$ cat src/rtl/count_timer_ctrl.sv
// Programmable 32-bit timer: one-shot or periodic terminal-count tick with done flag.
// Optional prescaler enabled by defining TIMER_PRESCALE_EN (adds the presc port).
module count_timer_ctrl #(
   parameter int WIDTH   = 32,
   parameter int PRESC_W = 8
) (
   input  logic               clk,
   input  logic               reset,
   input  logic               start,
   input  logic               stop,
   input  logic               mode,
   input  logic [WIDTH-1:0]   limit,
`ifdef TIMER_PRESCALE_EN
   input  logic [PRESC_W-1:0] presc,
`endif
   output logic [WIDTH-1:0]   count,
   output logic               busy,
   output logic               tick,
   output logic               done
);

   localparam logic [1:0] S_IDLE = 2'd0;
   localparam logic [1:0] S_RUN  = 2'd1;
   localparam logic [1:0] S_DONE = 2'd2;

   logic [1:0]         state;
   logic [WIDTH-1:0]   limit_q;
   logic               mode_q;
   logic [PRESC_W-1:0] p_q;
   logic [PRESC_W-1:0] presc_q;
   logic               accept;
   logic               en;

   // A zero limit never starts a run; stop outranks start in the same cycle.
   assign accept = start && !stop && (limit != '0);
   assign en     = (p_q == presc_q);
   assign busy   = (state == S_RUN);

`ifdef TIMER_PRESCALE_EN
   always_ff @(posedge clk) begin
      if (reset) begin
         p_q     <= '0;
         presc_q <= '0;
      end else if (accept) begin
         p_q     <= '0;
         presc_q <= presc;
      end else if (state == S_RUN) begin
         p_q <= en ? '0 : p_q + PRESC_W'(1);
      end
   end
`else
   // Both sides held at zero so every RUN cycle is an enabled cycle.
   assign p_q     = '0;
   assign presc_q = '0;
`endif

   always_ff @(posedge clk) begin
      if (reset) begin
         state   <= S_IDLE;
         count   <= '0;
         tick    <= 1'b0;
         done    <= 1'b0;
         limit_q <= '0;
         mode_q  <= 1'b0;
      end else begin
         tick <= 1'b0;
         if (accept) begin
            limit_q <= limit;
            mode_q  <= mode;
            count   <= '0;
            done    <= 1'b0;
            state   <= S_RUN;
         end else if (stop) begin
            // Count is held; a terminal event in this cycle is discarded.
            state <= S_IDLE;
            done  <= 1'b0;
         end else if (state == S_RUN && en) begin
            if (count == limit_q) begin
               tick <= 1'b1;
               if (mode_q) begin
                  count <= '0;
               end else begin
                  state <= S_DONE;
                  done  <= 1'b1;
               end
            end else begin
               count <= count + WIDTH'(1);
            end
         end
      end
   end

endmodule
$ cat config.mk
export PLATFORM = asap7
export DESIGN_NAME = count_timer_ctrl
export DESIGN_NICKNAME = d
export VERILOG_FILES = /design/src/rtl/count_timer_ctrl.sv
export SDC_FILE = /design/constraint.sdc
export NUM_CORES = 1
export LEC_CHECK = 0
export ABC_AREA = 0
export ABC_CLOCK_PERIOD_IN_PS = 1150
export BUFFER_PORTS_ARGS = -buffer_cell BUFx2_ASAP7_75t_R
export CORE_ASPECT_RATIO = 2
export CORE_MARGIN = 1.2
export CORE_UTILIZATION = 50
export CORNER = WC
export DETAILED_ROUTE_END_ITERATION = 8
export GPL_ROUTABILITY_DRIVEN = 0
export GPL_TIMING_DRIVEN = 1
export PLACE_DENSITY_LB_ADDON = 0.1
export SETUP_SLACK_MARGIN = 5.0
export SYNTH_ARGS = -nofsm -noshare
export SYNTH_HDL_FRONTEND = slang
export SYNTH_SLANG_ARGS = --single-unit
$ cat constraint.sdc
# times in ps, capacitances in fF
create_clock -name clk -period 1150 [get_ports clk]
set_input_delay 115 -clock clk [delete_from_list [all_inputs] [get_ports clk]]
set_output_delay 115 -clock clk [all_outputs]
set_load 2 [all_outputs]
$ cat asap7_excerpts/config.mk
# Some lines of asap7/config.mk
# A value set with ?= is a default, which the design's own settings replace.
export DONT_USE_CELLS          = *x1p*_ASAP7* *xp*_ASAP7*
export DONT_USE_CELLS          += SDF* ICG*
export IO_PLACER_H             ?= M4
export IO_PLACER_V             ?= M5
export PLACE_DENSITY ?= 0.60
export MIN_ROUTING_LAYER       ?= M2
export MIN_CLK_ROUTING_LAYER   ?= M4
export MAX_ROUTING_LAYER       ?= M7
$ cat asap7_excerpts/tech.lef
# Some lines of asap7/lef/asap7_tech_1x_201209.lef
LAYER M2
  TYPE ROUTING ;
  DIRECTION HORIZONTAL ;
  WIDTH 0.018 ;
  PITCH 0.045 0.036 ;
END M2
LAYER M3
  TYPE ROUTING ;
  DIRECTION VERTICAL ;
  PITCH 0.036 ;
  WIDTH 0.018 ;
END M3
LAYER M4
  TYPE ROUTING ;
  DIRECTION HORIZONTAL ;
  PITCH 0.048 ;
  WIDTH 0.024 ;
END M4
LAYER M5
  TYPE ROUTING ;
  DIRECTION VERTICAL ;
  PITCH 0.048 ;
  WIDTH 0.024 ;
END M5
LAYER M6
  TYPE ROUTING ;
  DIRECTION HORIZONTAL ;
  PITCH 0.064 ;
  WIDTH 0.032 ;
END M6
LAYER M7
  TYPE ROUTING ;
  DIRECTION VERTICAL ;
  PITCH 0.064 ;
  WIDTH 0.032 ;
  TYPE ROUTING ;
  DIRECTION VERTICAL ;
END M7
# Some lines of asap7/lef/asap7sc7p5t_28_R_1x_220121a.lef
SITE asap7sc7p5t
  CLASS CORE ;
  SIZE 0.054 BY 0.270 ;
END asap7sc7p5t
$ cat asap7_excerpts/setRC.tcl
# Some lines of asap7/setRC.tcl
# kohm/um and fF/um, for estimates until the routed wires are extracted.
set_layer_rc -layer M2 -resistance 4.62311E-02 -capacitance 1.84542E-01
set_layer_rc -layer M3 -resistance 3.63251E-02 -capacitance 1.53955E-01
set_layer_rc -layer M4 -resistance 2.03083E-02 -capacitance 1.89434E-01
set_layer_rc -layer M5 -resistance 1.93005E-02 -capacitance 1.71593E-01
set_layer_rc -layer M6 -resistance 1.18619E-02 -capacitance 1.76146E-01
set_layer_rc -layer M7 -resistance 1.25311E-02 -capacitance 1.47030E-01
set_wire_rc -signal -resistance 3.23151E-02 -capacitance 1.73323E-01
set_wire_rc -clock -resistance 5.13971E-02 -capacitance 1.44549E-01
$ cat asap7_excerpts/cells.lib
/* Excerpt of the cell library that the flow read, with its values unchanged. It holds, for a
   selection of cell families, the type with the most total area after synthesis (run 1). Some cells
   of the worst setup path after synthesis (run 1) are included. Delay tables are given for some
   arcs of that path. Further tables are examples, with their first few index points only. Units and
   nominal conditions, the same in each file, are given once. Other cells, attributes and tables are
   omitted. */
/* asap7/lib/NLDM/asap7sc7p5t_INVBUF_RVT_SS_nldm_220122.lib.gz */
library (asap7sc7p5t_INVBUF_RVT_SS_nldm_211120) {
  delay_model : table_lookup;
  capacitive_load_unit (1,ff);
  leakage_power_unit : "1pW";
  time_unit : "1ps";
  voltage_unit : "1V";
  input_threshold_pct_fall : 50;
  input_threshold_pct_rise : 50;
  nom_temperature : 100;
  nom_voltage : 0.63;
  output_threshold_pct_fall : 50;
  output_threshold_pct_rise : 50;
  slew_lower_threshold_pct_fall : 10;
  slew_lower_threshold_pct_rise : 10;
  slew_upper_threshold_pct_fall : 90;
  slew_upper_threshold_pct_rise : 90;
  operating_conditions (PVT_0P63V_100C) {
    process : 1;
    temperature : 100;
    voltage : 0.63;
  }
  lu_table_template (delay_template_7x7_x1) {
    variable_1 : input_net_transition;
    variable_2 : total_output_net_capacitance;
  }
  cell (BUFx2_ASAP7_75t_R) {
    area : 0.0729;
    leakage_power () {
      value : 1885.9;
    }
    pin (Y) {
      direction : output;
      function : "A";
      max_capacitance : 92.16;
    }
    pin (A) {
      direction : input;
      capacitance : 0.5065;
    }
  }
  cell (BUFx6f_ASAP7_75t_R) {
    area : 0.1458;
    pin (Y) {
      direction : output;
      function : "A";
      max_capacitance : 184.32;
      timing () {
        related_pin : "A";
        timing_sense : positive_unate;
        timing_type : combinational;
        cell_rise (delay_template_7x7_x1) {
          index_1 ("5, 10, 20, 40, 80, 160, 320");
          index_2 ("2.88, 5.76, 11.52, 23.04, 46.08, 92.16, 184.32");
          values ( \
            "20.5335, 24.3213, 31.0418, 43.7513, 68.6791, 118.332, 217.476", \
            "22.4354, 26.2877, 32.9521, 45.683, 70.6435, 120.283, 219.439", \
            "26.0903, 29.8465, 36.5101, 49.2132, 74.2049, 123.891, 223.056", \
            "32.6793, 36.4116, 43.1712, 55.8653, 80.8319, 130.511, 229.672", \
            "41.9632, 45.89, 52.7456, 65.4894, 90.5078, 140.126, 239.295", \
            "55.0518, 59.2984, 66.3618, 79.146, 104.113, 153.693, 252.871", \
            "72.2747, 77.3622, 84.9622, 97.9026, 122.668, 172.183, 271.924" \
          );
        }
      }
    }
    pin (A) {
      direction : input;
      capacitance : 1.11924;
    }
  }
}
/* asap7/lib/NLDM/asap7sc7p5t_OA_RVT_SS_nldm_211120.lib.gz */
library (asap7sc7p5t_OA_RVT_SS_nldm_211120) {
  cell (OA211x2_ASAP7_75t_R) {
    area : 0.11664;
    leakage_power () {
      value : 2244.72;
    }
    pin (Y) {
      direction : output;
      function : "(A1 * B * C) + (A2 * B * C)";
      max_capacitance : 92.16;
    }
    pin (A1) {
      direction : input;
      capacitance : 0.452518;
    }
    pin (A2) {
      direction : input;
      capacitance : 0.481403;
    }
    pin (B) {
      direction : input;
      capacitance : 0.364942;
    }
    pin (C) {
      direction : input;
      capacitance : 0.375156;
    }
  }
}
/* asap7/lib/NLDM/asap7sc7p5t_SEQ_RVT_SS_nldm_220123.lib */
library (asap7sc7p5t_SEQ_RVT_SS_nldm_220123) {
  power_lut_template (passive_power_template_7x1) {
    variable_1 : input_transition_time;
  }
  cell (DFFHQNx1_ASAP7_75t_R) {
    area : 0.2916;
    leakage_power () {
      value : 3148.24;
    }
    pin (QN) {
      direction : output;
      function : "IQN";
      max_capacitance : 46.08;
    }
    pin (CLK) {
      direction : input;
      capacitance : 0.446638;
      internal_power () {
        when : "(!D * !QN)";
        fall_power (passive_power_template_7x1) {
          index_1 ("5, 10, 20");
          values ( \
            "0.451302, 0.449199, 0.445102" \
          );
        }
      }
    }
    pin (D) {
      direction : input;
      capacitance : 0.524726;
    }
    ff (IQN,IQNN) {
      clocked_on : "CLK";
      next_state : "!D";
    }
  }
}
/* asap7/lib/NLDM/asap7sc7p5t_SIMPLE_RVT_SS_nldm_211120.lib.gz */
library (asap7sc7p5t_SIMPLE_RVT_SS_nldm_211120) {
  lu_table_template (delay_template_7x7_x1) {
    variable_1 : input_net_transition;
    variable_2 : total_output_net_capacitance;
  }
  cell (OR4x1_ASAP7_75t_R) {
    area : 0.10206;
    pin (Y) {
      direction : output;
      function : "(A) + (B) + (C) + (D)";
      max_capacitance : 46.08;
      timing () {
        related_pin : "C";
        timing_sense : positive_unate;
        timing_type : combinational;
        cell_fall (delay_template_7x7_x1) {
          index_1 ("5, 10, 20, 40, 80, 160, 320");
          index_2 ("0.72, 1.44, 2.88, 5.76, 11.52, 23.04, 46.08");
          values ( \
            "55.8305, 62.1563, 72.2673, 88.9718, 118.536, 174.891, 286.385", \
            "56.8317, 63.1459, 73.2411, 89.9646, 119.531, 175.885, 287.384", \
            "58.7006, 65.0076, 75.1061, 91.827, 121.428, 177.756, 289.253", \
            "62.1578, 68.4598, 78.5703, 95.2756, 124.853, 181.19, 292.716", \
            "68.5641, 74.97, 85.1382, 101.969, 131.607, 187.915, 299.43", \
            "77.4539, 84.1589, 94.863, 112.248, 142.525, 199.155, 310.546", \
            "92.0786, 99.2649, 110.555, 128.498, 159.276, 216.44, 328.729" \
          );
        }
      }
    }
    pin (A) {
      direction : input;
      capacitance : 0.553988;
    }
    pin (B) {
      direction : input;
      capacitance : 0.50988;
    }
    pin (C) {
      direction : input;
      capacitance : 0.505853;
    }
    pin (D) {
      direction : input;
      capacitance : 0.524946;
    }
  }
}
== Word-level counts from Yosys, hierarchy flattened ==
Cells that the tools add are included.
Widths: inputs -> output; s select.

* Flip-flop bits (word level): 68
* Bits of input ports: 37
* Output and inout port bits: 35
* Word-level logic and storage cells: 34

* Add/subtract/negate cells: 1
* Equality and inequality tests: 4
* Mux-type cells: 8
* Bitwise gates (word level): 3
* Reduce and logical (&&, ||, !) cells: 12

{| class="wikitable"
|+ Operator list
! operator !! count
|-
| $mux 32 || 2
|-
| $add 32x1->32 const B || 1
|-
| $eq 32x32->1 || 1
|-
| $reduce_bool 32->1 || 1
|-
| $reduce_and 3->1 || 3
|-
| $mux 1 || 6
|-
| $reduce_bool 3->1 || 2
|-
| $reduce_or 4->1 || 1
|-
| $ne 3x2->1 const B || 1
|-
| $not 1->1 || 3
|-
| $reduce_or 3->1 || 1
|-
| $eq 2x1->1 const B || 1
|-
| $logic_and 1x1->1 || 2
|-
| $ne 2x2->1 const B || 1
|-
| $reduce_or 2->1 || 1
|-
| $logic_not 1->1 || 1
|}

== Depth between registers and ports, before layout ==
Gate-level depths: netlist (run 1).

* Depth after elaboration: 5
* Depth in mapped cells: 11

== Least setup slack after synthesis (run 1) ==
OpenSTA, ideal clock, no wires.

* Path kind: register to register
* From: reg count[2]
* To: reg count[25]
* Arrival time: 613.0 ps
* Slack: 510.1 ps
* Stages on the path, launching flop included: 11
* Cell sequence: DFFHQNx1 -> OR5x1 -> BUFx3 -> OR4x1 -> OR3x1 -> BUFx6f -> OR4x1 -> OR5x1 -> OAI21x1 -> OA211x2 -> BUFx6f

* Longest elaborated chain between the ends: 3
* Elaborated cells between the ends (all ways): 5
* Classes of those cells: add/sub: 1; eq/ne: 2; mux: 1; reduce/logical: 1

{| class="wikitable"
|+ RTL lines
! what !! line !! text
|-
| start, declared || 16 || <nowiki>output logic [WIDTH-1:0] count,</nowiki>
|-
| start signal, assigned || 87 || <nowiki>count <= count + WIDTH'(1);</nowiki>
|-
| branches (longest 3 deep; another with $add 32x1->32) || n/a ||
|}

Several ways; the timed one is not identified.
A chain may end at the register's enable or synchronous reset.

== Final worst setup path (run 1) ==
* From: reg count[0]
* To: reg count[25]

The elaborated chain is that of the path after synthesis.

== The excerpt's cells in the synthesized netlist (run 1) ==
{| class="wikitable"
|+ Cells by type
! cell !! count !! total area (µm²)
|-
| DFFHQNx1 || 68 || 19.829
|-
| OA211x2 || 48 || 5.599
|-
| BUFx2 || 70 || 5.103
|-
| OR4x1 || 29 || 2.960
|-
| BUFx6f || 3 || 0.437
|-
| other types (25) || 241 || 23.343
|-
| total || 459 || 57.270
|}

== Cell delays on the worst setup path before layout (run 1) ==
OpenSTA, ideal clock, no wires.

* Path kind: register to register
* Clock arrival at the launching flip-flop: 0.0 ps

{| class="wikitable"
|+ Arcs
! cell !! pins !! edges !! slew at the input (ps) !! fanout !! output load (fF) !! arc delay (ps) !! output arrival (ps)
|-
| DFFHQNx1 || CLK -> QN || rise -> fall || 0.0 || 7 || 4.30 || 97.9 || 97.9
|-
| OR5x1 || C -> Y || fall -> fall || 68.1 || 1 || 0.59 || 76.8 || 174.6
|-
| BUFx3 || A -> Y || fall -> fall || 25.1 || 7 || 4.38 || 38.2 || 212.8
|-
| OR4x1 || B -> Y || fall -> fall || 22.2 || 6 || 3.60 || 77.3 || 290.1
|-
| OR3x1 || C -> Y || fall -> fall || 51.3 || 1 || 1.12 || 54.7 || 344.8
|-
| BUFx6f || A -> Y || fall -> fall || 24.1 || 10 || 5.65 || 33.5 || 378.3
|-
| OR4x1 || C -> Y || fall -> fall || 17.0 || 4 || 2.00 || 68.3 || 446.7
|-
| OR5x1 || D -> Y || fall -> fall || 36.1 || 2 || 1.35 || 81.5 || 528.2
|-
| OAI21x1 || A2 -> Y || fall -> rise || 33.6 || 1 || 0.36 || 19.2 || 547.4
|-
| OA211x2 || B -> Y || rise -> rise || 23.8 || 1 || 1.12 || 42.4 || 589.8
|-
| BUFx6f || A -> Y || rise -> rise || 20.5 || 1 || 0.52 || 23.2 || 613.0
|}

* Arrival time: 613.0 ps
* Required time: 1123.1 ps
* Slack: 510.1 ps

==> results by group, run 1 <==
Detailed routing
  – M3 WL post-DR: 658 um
  – Routed wire per std cell: 2.08 um
  – Via count: 4014
  – DRC violations left: 0
  – Drt pass-1 iters: 3
  – Via/cell ratio: 6.89
  – DRT antenna net count: 0
  – M4 WL post-DR: 69 um
  – Initial DRC Count: 87
  – Detailed-route wire length: 1.21 mm
  – WL M2: 438 um

Power
  – Total power: 119 uW
  – PwrDens: 1910 mW/mm^2
  – P_leak: 0.788 uW
  – Worst vdd ir: 0.000501 V

Setup path
  – Reg-to-reg endpoint: count[25]$_SDFFE_PP0P_
  – Critical path data arrival time: 771 ps
  – CP endpoint kind: register
  – R2R setup slack: 455 ps
  – Worst Setup EP: count[25]$_SDFFE_PP0P_
  – Setup crit start: count[0]$_SDFFE_PP0P_
  – Critical Path Source Type: register
  – RR Startpoint: count[0]$_SDFFE_PP0P_
  – Cell count of the worst reg-to-reg path: 7
  – Setup Crit Path Kind: register to register
  – Worst Path Required: 1226 ps
  – Worst Path Max Fanout: 10

Cells and area
  – N_diodes: 0
  – Final nets: 505
  – Core Util, Final: 0.557
  – Area of the multi-input gates: 29.7 um^2
  – Sequential cell area: 19.8 um^2
  – Layout cell share with drive strength beyond 1: 0.414
  – Synthesis-to-finish area growth: 8.50%
  – Fin area: 62.1 um^2
  – Fill cell count: 641

STA
  – Worst slew margin relative to its limit: 0.307
  – Endpoints failing hold: 0
  – Setup TNS: 0 ps
  – Tcrit/Tclk final: 0.604
  – Fmax: 1440 MHz
  – RSZ-0062 raised after global routing: false
  – Max-slew violations: 0
  – Worst Max-Slew Pin Slew: 222 ps
  – Min Tclk post-route: 695 ps
  – Setup Viol. Count Final: 0
  – Setup ws final: 455 ps
  – Clk_skew: 6.88 ps

Floorplan
  – Die Area: 175 um^2
  – FP Rows: 55
  – Initial Util: 0.514
  – Die width: 9.97 um
  – # IOs: 72
  – Chip height: 17.5 um
  – Core box area: 111 um^2

Global routing
  – GRT Util Overall: 0.0857
  – Largest net degree at the start of global routing: 37
  – Vias in the first global route: 3812
  – Global route overflow: 0
  – Global-route wire length before repair: 1.87 mm

Clocking
  – Skew-Pair Late Insertion Delay: 92 ps
  – Clk buf depth: 2
  – Total CTS buffers: 9
  – Hold buffer count at cts: 0
  – Setup bufs post-CTS: 0
  – CTS clk-pin slew, worst paths: 35 ps
  – Root buf cell: BUFx4
  – Clk sink count: 68
  – CTS tree: built
  – Post_cts resized: 0
  – Max H-tree Level: 3

Logic synthesis
  – Primary FF master, synth: DFFHQNx1
  – Post-synth top cells: BUFx2, DFFHQNx1, OA211x2, INVx1, NAND2x1
  – Top cell type by total area after synthesis: DFFHQNx1
  – Synth warn: 1
  – Top-count cell post-synth: BUFx2
  – Synth Area per Inst: 0.125 um^2
  – Synth top area share: 0.346
  – Cells after Synth: 459
  – Top cells by area, synth: DFFHQNx1, OA211x2, BUFx2
  – Syn_nets: 496
  – Synthesized flop and latch total: 68
  – Asr flop ratio synth: 0
  – Distinct cells, synth: 30
  – Post-synthesis instance area: 57.3 um^2
  – Seq/Total Area, Yosys: 0.346

Place
  – IO Port Bufs: 71
  – Placement Setup Slack: 373 ps
  – DP Area: 60.0 um^2
  – DP Wirelength: 939 um

Status
  – Status: complete, no violations

Hold path
  – Class of the worst hold path: input port to register

Flow run
  – Max_cap viols: 0
cell families after synthesis:
| logic type | share of synthesized area |
|---|---|
| AO/OA/AOI/OAI | 0.189 |
| buffers and inverters | 0.135 |
| XOR/XNOR | 0.0924 |
| AND/OR/NAND/NOR | 0.237 |
| flip-flops | 0.346 |
layout make-up:
type                            count  area share
Clock inverter                      1     0.00117
Clock buffer                       15      0.0326
Multi-Input combinational cell    271       0.478
Tap cell                          110      0.0516
Inverter                           44      0.0310
Sequential cell                    68       0.319
Timing Repair Buffer               74      0.0868
power by group:
part / internal (uW) / switching, uW
Clock: 25.8 / 19.8
Sequential: 57.1 / 1.66
Combinational: 7.47 / 6.18
critical path, stage by stage, from the launching register on:
cell and delay (ps):
DFFHQNx1 128, OR5x1 116, OR4x1 96, OR3x1 94, OR4x1 88, OR5x1 86, OAI21x1 20, OA211x2 46
metal layers:
layer	share of wire	global-route usage	up-vias
M5	0.039	0.0343	0
M1	-	-	1565
M7	0	0	-
M3	0.54	0.191	189
M2	0.36	0.164	2208
M6	0	0	0
M4	0.057	0.0239	52
sequential cells by signal, indices dropped and copies added (netlist names):
name and cells:
mode_q 1, tick 1, state 2, limit_q 32, count 32
layout by cell type (no fill, tap or decap), drive strengths merged:
master / synthesis / routed
OR5: 9 / 9
OA211: 48 / 48
NOR2: 10 / 10
AND2: 8 / 8
AND4: 4 / 4
AND5: 3 / 3
AOI211: 1 / 1
AO32: 2 / 2
OA31: 1 / 1
XNOR2: 17 / 17
INV: 44 / 45
OAI21: 12 / 12
XOR2: 16 / 16
AO21: 16 / 16
OR3: 20 / 20
AOI221: 1 / 1
BUF: 76 / 89
NAND2: 41 / 41
NOR3: 2 / 2
OAI22: 3 / 3
OR2: 8 / 8
OA21: 8 / 8
DFFHQN: 68 / 68
AND3: 8 / 8
AOI21: 3 / 3
OR4: 29 / 29
NAND3: 1 / 1
worst min-delay path by stage:
stage / from / endpoint / slack, ps / cells after the start
floorplan: state[0]$_SDFFE_PP0P_ / state[0]$_SDFFE_PP0P_ / 98 / 2
global placement: state[0]$_SDFFE_PP0P_ / state[0]$_SDFFE_PP0P_ / 101 / 2
detailed placement: state[0]$_SDFFE_PP0P_ / state[0]$_SDFFE_PP0P_ / 102 / 2
CTS: reset / state[0]$_SDFFE_PP0P_ / 35 / 2
global route: reset / state[0]$_SDFFE_PP0P_ / 31 / 2
finish: reset / state[0]$_SDFFE_PP0P_ / 37 / 2
through the flow:
| stage | hold WS, ps | cells |
|---|---|---|
| 2_1_floorplan | 97.7 | 459 |
| 3_3_place_gp | 101 | 567 |
| 3_5_place_dp | 102 | 567 |
| 4_1_cts | 35.1 | 583 |
| 5_1_grt | 30.7 | 583 |
| 6_report | 37.5 | 583 |
(Power assumes the default switching activity.)
==> inputs of run 2 (changes only) <==
--- a/config.mk
+++ b/config.mk
@@ -5,8 +5,8 @@
 export SDC_FILE = /design/constraint.sdc
 export NUM_CORES = 1
 export LEC_CHECK = 0
-export ABC_AREA = 0
-export ABC_CLOCK_PERIOD_IN_PS = 1150
+export ABC_AREA = 1
+export ABC_CLOCK_PERIOD_IN_PS = 660
 export BUFFER_PORTS_ARGS = -buffer_cell BUFx2_ASAP7_75t_R
 export CORE_ASPECT_RATIO = 2
 export CORE_MARGIN = 1.2
==> constraint.sdc (replaced) <==
# times in ps, capacitances in fF
create_clock -name clk -period 660 [get_ports clk]
set_input_delay 66 -clock clk [delete_from_list [all_inputs] [get_ports clk]]
set_output_delay 66 -clock clk [all_outputs]
set_load 2 [all_outputs]
==> run 2 against run 1 <==
  * Register-to-register slack worse by 350 ps
  * Synthesized area up 38%
  * Worst setup slack worse by 350 ps
  * Sequential power up 76%
  * Utilization is 0.63 points higher
  * Global-route usage grew 1.0 points
  * Die area grew 30%
  * Via count is 26% higher
  * Clock power rose by 39%
  * Clock skew increased by 0.55 ps
  * Critical path depth grew 3
==> results by group, run 2 <==
Status
  – Status: complete, no violations

Floorplan
  – Die width: 11.3 um (+13%)
  – Die Area: 228 um^2 (+30%)
  – Core box area: 154 um^2 (+39%)
  – Initial Util: 0.511 (-0.00280)
  – # IOs: 72 (unchanged)
  – FP Rows: 65 (+18%)
  – Chip height: 20.2 um (+15%)

Logic synthesis
  – Compound-Gate Fraction of Synth Area: 0.203 (+0.0142)
  – Post-synthesis xor/xnor area fraction: 0.179 (+0.0864)
  – Post-synthesis adder-cell area fraction: 0 (unchanged)
  – Synthesized flop and latch total: 68 (unchanged)
  – Post-synth top cells: NOR2x1, NAND2x1, AOI21x1, DFFHQNx1, XOR2x2
  – Largest family of logic cells by synthesized area: simple AND/OR/NAND/NOR gates
  – Synth top area share: 0.251 (-0.0950)
  – Top cell type by total area after synthesis: DFFHQNx1
  – Cells after Synth: 641 (+40%)
  – Synth Area per Inst: 0.123 um^2 (-1.3%)
  – Top-count cell post-synth: NOR2x1
  – Seq/Total Area, Yosys: 0.251 (-0.0950)
  – Synth warn: 1 (unchanged)
  – Asr flop ratio synth: 0 (unchanged)
  – Simple logic cell fraction of the synthesized area: 0.284 (+0.0473)
  – Distinct cells, synth: 25 (-17%)
  – Top cells by area, synth: DFFHQNx1, NOR2x1, XOR2x2
  – Primary FF master, synth: DFFHQNx1
  – Post-synthesis instance area: 78.9 um^2 (+38%)
  – Syn_nets: 678 (+37%)

Cells and area
  – Leading cell type in the layout, fill and taps excluded: NOR2x1
  – Final nets: 736 (+46%)
  – Largest regs: count (32), limit_q (32), state (2)
  – Fill cell count: 913 (+42%)
  – Layout cell share with drive strength beyond 1: 0.355 (-0.0593)
  – Sequential cell area: 19.8 um^2 (unchanged)
  – Synthesis-to-finish area growth: 10.3%
  – N_diodes: 0 (unchanged)
  – Area of the multi-input gates: 52.6 um^2 (+77%)
  – Commonest cells after routing, fill and taps aside: NOR2x1, NAND2x1, BUFx2

Setup path
  – R2R setup slack: 105 ps (-350 ps)
  – Peak per-stage delay on the critical path: 121 ps (-6 ps)
  – Reg-to-reg endpoint: count[16]$_SDFFE_PP0P_
  – CP max-delay cell: DFFHQNx1
  – Critical path, cell by cell: XOR2x2 -> NOR2x1 -> NAND2x1 -> NOR2x1 -> NAND2x2 -> NOR2x2 -> AOI21x1 -> BUFx3 -> NAND2x1 -> AOI21x1
  – Critical path data arrival time: 625 ps (-147 ps)
  – Setup Crit Path Kind: register to register
  – Cell count of the worst reg-to-reg path: 10 (+3)
  – CP endpoint kind: register
  – Worst Path Max Fanout: 29 (+19)
  – RR Startpoint: count[18]$_SDFFE_PP0P_
  – Worst Path Required: 730 ps (-496 ps)
  – Critical Path Source Type: register

Power
  – Total power: 207 uW (+74%)
  – Reg power frac: 0.504 (+0.008)
  – P_leak: 1.07 uW (+36%)
  – Sw frac: 0.288 (+0.0553)
  – PwrDens: 2380 mW/mm^2 (+24%)
  – Int Power: 146 uW (+62%)
  – Clock power frac: 0.306 (-0.078)
  – Logic pwr share: 0.191 (+0.071)
  – Worst vdd ir: 0.000856 V (+71%)
  – Switching power: 59.7 uW (+120%)

STA
  – Final Hold Slack: 8.81 ps (-28.7 ps)
  – Worst Max-Slew Pin Slew: 195 ps (-26.9 ps)
  – Setup TNS: 0 ps (unchanged)
  – Fmax: 1800 MHz (+25%)
  – Min Tclk post-route: 555 ps (-140 ps)
  – Tcrit/Tclk final: 0.840 (+0.236)
  – Setup Viol. Count Final: 0 (unchanged)
  – Setup ws final: 105 ps (-350 ps)
  – Clk_skew: 7.42 ps (+0.546 ps)
  – RSZ-0062 raised after global routing: false
  – Endpoints failing hold: 0 (unchanged)
  – Worst slew margin relative to its limit: 0.391 (+0.0840)
  – Max-slew violations: 0 (unchanged)

Detailed routing
  – Via/cell ratio: 6.09 (-12%)
  – DRT antenna net count: 0 (unchanged)
  – M4 WL post-DR: 63 um (-8.7%)
  – Detailed-route wire length: 1.71 mm (+41%)
  – Routed wire per std cell: 2.05 um (-1.8%)
  – Drt pass-1 iters: 2 (-1)
  – DRC violations left: 0 (unchanged)
  – WL M2: 489 um (+12%)
  – M3 WL post-DR: 1.09 mm (+65%)
  – Initial DRC Count: 78 (-10%)
  – Via count: 5075 (+26%)

Place
  – DP Wirelength: 1.43 mm (+53%)
  – Placement Setup Slack: 120 ps (-254 ps)
  – IO Port Bufs: 71 (unchanged)

Hold path
  – Hold path depth: 2 (unchanged)
  – Class of the worst hold path: input port to register
  – Hold EP: limit_q[21]$_SDFFE_PP0P_
  – Hold_sp: limit[21]

Global routing
  – Largest net degree at the start of global routing: 46 (+24%)
  – Global-route wire length before repair: 2.66 mm (+42%)
  – Vias in the first global route: 5160 (+35%)
  – Global route overflow: 0 (unchanged)
  – GRT Util Overall: 0.0960 (+0.0103)

Clocking
  – Setup bufs post-CTS: 0 (unchanged)
  – Skew-Pair Late Insertion Delay: 94 ps (+2 ps)
  – Clk buf depth: 2 (unchanged)
  – Clk sink count: 68 (unchanged)
  – Root buf cell: BUFx4
  – CTS tree: built
  – Max H-tree Level: 3 (unchanged)
  – Post_cts resized: 0 (unchanged)
  – Total CTS buffers: 9 (unchanged)
  – CTS clk-pin slew, worst paths: 37 ps (+2 ps)

Flow run
  – Max_cap viols: 0 (unchanged)
## run 2: metal layers
metal / share of wire / GRT usage / vias to the layer above
M4: 0.037 / 0.0167 / 64
M7: 0 / 0 / -
M1: - / - / 2113
M6: 0 / 0 / 0
M3: 0.64 / 0.248 / 163
M2: 0.29 / 0.152 / 2735
M5: 0.039 / 0.0344 / 0
## run 2: worst max-delay path by stage
stage / start / end / slack [ps] / cells after the start
after global routing: count[18]$_SDFFE_PP0P_ / count[9]$_SDFFE_PP0P_ / 89 / 10
after detailed placement: count[18]$_SDFFE_PP0P_ / count[5]$_SDFFE_PP0P_ / 120 / 10
after global placement: count[7]$_SDFFE_PP0P_ / count[3]$_SDFFE_PP0P_ / 128 / 10
after CTS: count[18]$_SDFFE_PP0P_ / count[7]$_SDFFE_PP0P_ / 111 / 10
final: count[18]$_SDFFE_PP0P_ / count[16]$_SDFFE_PP0P_ / 105 / 10
after floorplan: count[1]$_SDFFE_PP0P_ / count[16]$_SDFFE_PP0P_ / 211 / 9
## run 2: power by group through the flow
stage | Clock (uW) | Sequential (uW) | Combinational [uW]
after global placement | 0 | 108 | 39.2
after CTS | 64.2 | 105 | 39.7
after detailed placement | 0 | 108 | 39.6
after global routing | 67.4 | 105 | 41.4
after floorplan | 0 | 107 | 33.8
final | 63.4 | 104 | 39.5
## run 2: logic make-up (layout without fill, tap and decap cells)
family	Yosys count	after routing
buffers and inverters	96	159
flip-flops	68	68
AND/OR/NAND/NOR	247	247
AO/OA/AOI/OAI	142	142
XOR/XNOR	88	88
## run 2: worst max-delay path, delay by kind of cell (launching register included)
| family | cells | cell delay (ps) |
|---|---|---|
| and+or+nand+nor | 6 | 178 |
| AOI/OAI and AO/OA | 2 | 49 |
| DFF | 1 | 121 |
| buffers and inverters | 1 | 94 |
| xor gates and xnor gates | 1 | 69 |
## run 2: timing repair
item	CTS	global route
hold buffers	0	1
setup endpoints to repair	0	0
hold endpoints to repair	0	1
## run 2: through the flow
stage / utilization / std cells / area (um^2)
global route: 0.564 / 834 / 87.1
global placement: 0.553 / 817 / 85.5
finish: 0.564 / 834 / 87.1
floorplan: - / 641 / 78.9
detailed placement: 0.553 / 817 / 85.5
CTS: 0.563 / 833 / 87.0
## run 2: area by class of cell
class	instances	area share
inverters	44	0.0226
clock inverters	3	0.00285
flip-flops and latches	68	0.228
well taps	130	0.0435
clock buffers	13	0.0149
repair buffers	99	0.0845
multi-input cells	477	0.604
==> inputs of run 3 (changes only) <==
--- a/config.mk
+++ b/config.mk
@@ -6,7 +6,7 @@
 export NUM_CORES = 1
 export LEC_CHECK = 0
 export ABC_AREA = 1
-export ABC_CLOCK_PERIOD_IN_PS = 660
+export ABC_CLOCK_PERIOD_IN_PS = 510
 export BUFFER_PORTS_ARGS = -buffer_cell BUFx2_ASAP7_75t_R
 export CORE_ASPECT_RATIO = 2
 export CORE_MARGIN = 1.2
==> constraint.sdc (replaced) <==
# times in ps, capacitances in fF
create_clock -name clk -period 510 [get_ports clk]
set_input_delay 51 -clock clk [delete_from_list [all_inputs] [get_ports clk]]
set_output_delay 51 -clock clk [all_outputs]
set_load 2 [all_outputs]
==> run 3 against run 2 <==
  * Clock skew is 0.52 ps lower
  * Cell count rose by 6.5%
  * Fmax grew 15%
  * Wire length rose by 5.7%
  * Clock power increased by 57%
  * Sequential share of layout area fell by 1.1 points
  * Via count rose by 6.8%
  * Combinational power increased by 45%
  * Sequential cell count stayed put
  * Critical path type unchanged
  * Highest routed layer unchanged
==> results by group, run 3 (synthesis gave the netlist of run 2 again) <==
Floorplan
  – # IOs: 72 (unchanged)
  – Core box area: 154 um^2 (unchanged)
  – Die Area: 228 um^2 (unchanged)
  – Die width: 11.3 um (unchanged)
  – Chip height: 20.2 um (unchanged)
  – Initial Util: 0.511 (unchanged)
  – FP Rows: 65 (unchanged)

Global routing
  – Global route overflow: 0 (unchanged)
  – Vias in the first global route: 5466 (+5.9%)
  – Largest net degree at the start of global routing: 52 (+13%)
  – GRT Util Overall: 0.0992 (+0.00320)
  – Global-route wire length before repair: 2.74 mm (+3.1%)

Power
  – Total power: 291 uW (+40%)
  – Worst vdd ir: 0.00214 V (+150%)
  – PwrDens: 3180 mW/mm^2 (+33%)
  – P_leak: 1.15 uW (+7.6%)

Setup path
  – CP max-delay cell: DFFHQNx1
  – R2R setup slack: 29 ps (-76 ps)
  – Worst Path Max Fanout: 5 (-83%)
  – Worst Path Required: 580 ps (-150 ps)
  – RR Startpoint: count[2]$_SDFFE_PP0P_
  – Reg-to-reg endpoint: count[29]$_SDFFE_PP0P_
  – Critical Path Source Type: register
  – CP endpoint kind: register
  – Critical path, cell by cell: INVx2 -> NAND2x1 -> NOR2x1 -> NAND2x2 -> INVx1 -> NAND2x1 -> XOR2x2 -> NOR2x1 -> NAND2x1 -> AOI21x1
  – Most Frequent Cell on Critical Path: NAND2x1
  – Cell count of the worst reg-to-reg path: 10 (unchanged)
  – Critical path data arrival time: 550 ps (-74 ps)
  – Setup Crit Path Kind: register to register
  – Peak per-stage delay on the critical path: 119 ps (-2 ps)

STA
  – Endpoints failing hold: 0 (unchanged)
  – Max-slew violations: 0 (unchanged)
  – Fmax: 2080 MHz (+15%)
  – Clk_skew: 6.91 ps (-0.519 ps)
  – Worst slew margin relative to its limit: 0.275 (-0.116)
  – Setup TNS: 0 ps (unchanged)
  – Tcrit/Tclk final: 0.942 (+0.102)
  – Setup ws final: 29.4 ps (-75.9 ps)
  – Min Tclk post-route: 481 ps (-74.1 ps)
  – Setup Viol. Count Final: 0 (unchanged)
  – Worst Max-Slew Pin Slew: 232 ps (+37.0 ps)
  – RSZ-0062 raised after global routing: false

Clocking
  – Clk buf depth: 2 (unchanged)
  – Post_cts resized: 0 (unchanged)
  – CTS clk-pin slew, worst paths: 36 ps (-2 ps)
  – Clk sink count: 68 (unchanged)
  – Total CTS buffers: 9 (unchanged)
  – Root buf cell: BUFx4
  – Max H-tree Level: 3 (unchanged)
  – Skew-Pair Late Insertion Delay: 93 ps (about the same)
  – CTS tree: built

Hold path
  – Hold EP: state[0]$_SDFFE_PP0P_
  – Hold_sp: stop
  – Hold path depth: 5 (+3)
  – Class of the worst hold path: input port to register

Detailed routing
  – Initial DRC Count: 50 (-36%)
  – Detailed-route wire length: 1.80 mm (+5.7%)
  – Drt pass-1 iters: 4 (+2)
  – Via/cell ratio: 6.10 (+0.30%)
  – Routed wire per std cell: 2.03 um (-0.74%)
  – DRT antenna net count: 0 (unchanged)
  – Via count: 5420 (+6.8%)
  – DRC violations left: 0 (unchanged)

Cells and area
  – Commonest cells after routing, fill and taps aside: BUFx2, NOR2x1, NAND2x1
  – Largest regs: count (32), limit_q (32), state (2)
  – N_diodes: 0 (unchanged)
  – Final nets: 791 (+7.5%)
  – Leading cell type in the layout, fill and taps excluded: BUFx2
  – Synthesis-to-finish area growth: 16.1%
  – Layout cell share with drive strength beyond 1: 0.401 (+0.0459)

Flow run
  – Max_cap viols: 0 (unchanged)

Place
  – IO Port Bufs: 71 (unchanged)
  – DP Wirelength: 1.44 mm (+0.66%)
  – Placement Setup Slack: 26.4 ps (-93.1 ps)

Status
  – Status: complete, no violations
==> run 3: per-stage QoR <==
step / area, um^2 / utilization / std cells / hold WS [ps]
4_1_cts: 91.4 / 0.591 / 884 / 1.36
6_report: 91.6 / 0.593 / 888 / 17.5
3_5_place_dp: 87.1 / 0.564 / 837 / 79.4
5_1_grt: 91.6 / 0.593 / 888 / 11.0
2_1_floorplan: 78.9 / - / 641 / 67.6
3_3_place_gp: 87.1 / 0.564 / 837 / 77.9
==> run 3: metal layers <==
layer / GRT usage / wire length, um / vias to the layer above
M1: - / - / 2222
M2: 0.152 / 513 / 2953
M3: 0.260 / 1140 / 184
M4: 0.0213 / 77 / 61
M5: 0.0328 / 71 / 0
M6: 0 / 0 / 0
M7: 0 / 0 / -
==> run 3: timing repair <==
action                                 in CTS  in global routing
hold buffers                               32                  2
setup buffers                               0                  2
endpoints found under the hold margin      32                  2
setup endpoints to repair                   0                  2
==> run 3: how the worst max path moves through the flow <==
stage / from / to / slack (ps) / depth (start not counted)
global route: count[0]$_SDFFE_PP0P_ / count[29]$_SDFFE_PP0P_ / 9 / 10
detailed placement: count[0]$_SDFFE_PP0P_ / count[29]$_SDFFE_PP0P_ / 26 / 10
global placement: count[0]$_SDFFE_PP0P_ / count[23]$_SDFFE_PP0P_ / 35 / 10
finish: count[2]$_SDFFE_PP0P_ / count[29]$_SDFFE_PP0P_ / 29 / 10
floorplan: count[1]$_SDFFE_PP0P_ / count[16]$_SDFFE_PP0P_ / 61 / 9
CTS: count[0]$_SDFFE_PP0P_ / count[29]$_SDFFE_PP0P_ / 21 / 10
==> run 3: final cells by class <==
cell class	instances	area (um^2)
well taps	130	3.79
clock buffers	13	1.79
fillers	892	62.8
clock inverters	2	0.146
repair buffers	154	11.5
inverters	44	1.97
flip-flops and latches	68	19.8
multi-input cells	477	52.6
==> run 3: worst max-delay path, delay by kind of cell (launching register included) <==
kind	cells	cell delay [ps]
compound gates	1	20
xor+xnor	1	50
buf+inv	2	65
simple gates	6	201
flops	1	119
==> run 3: where the power goes <==
part           switching, uW  internal, uW
Clock                   46.2          53.4
Sequential              5.32           129
Combinational           27.4          28.9
Total                   78.9           211
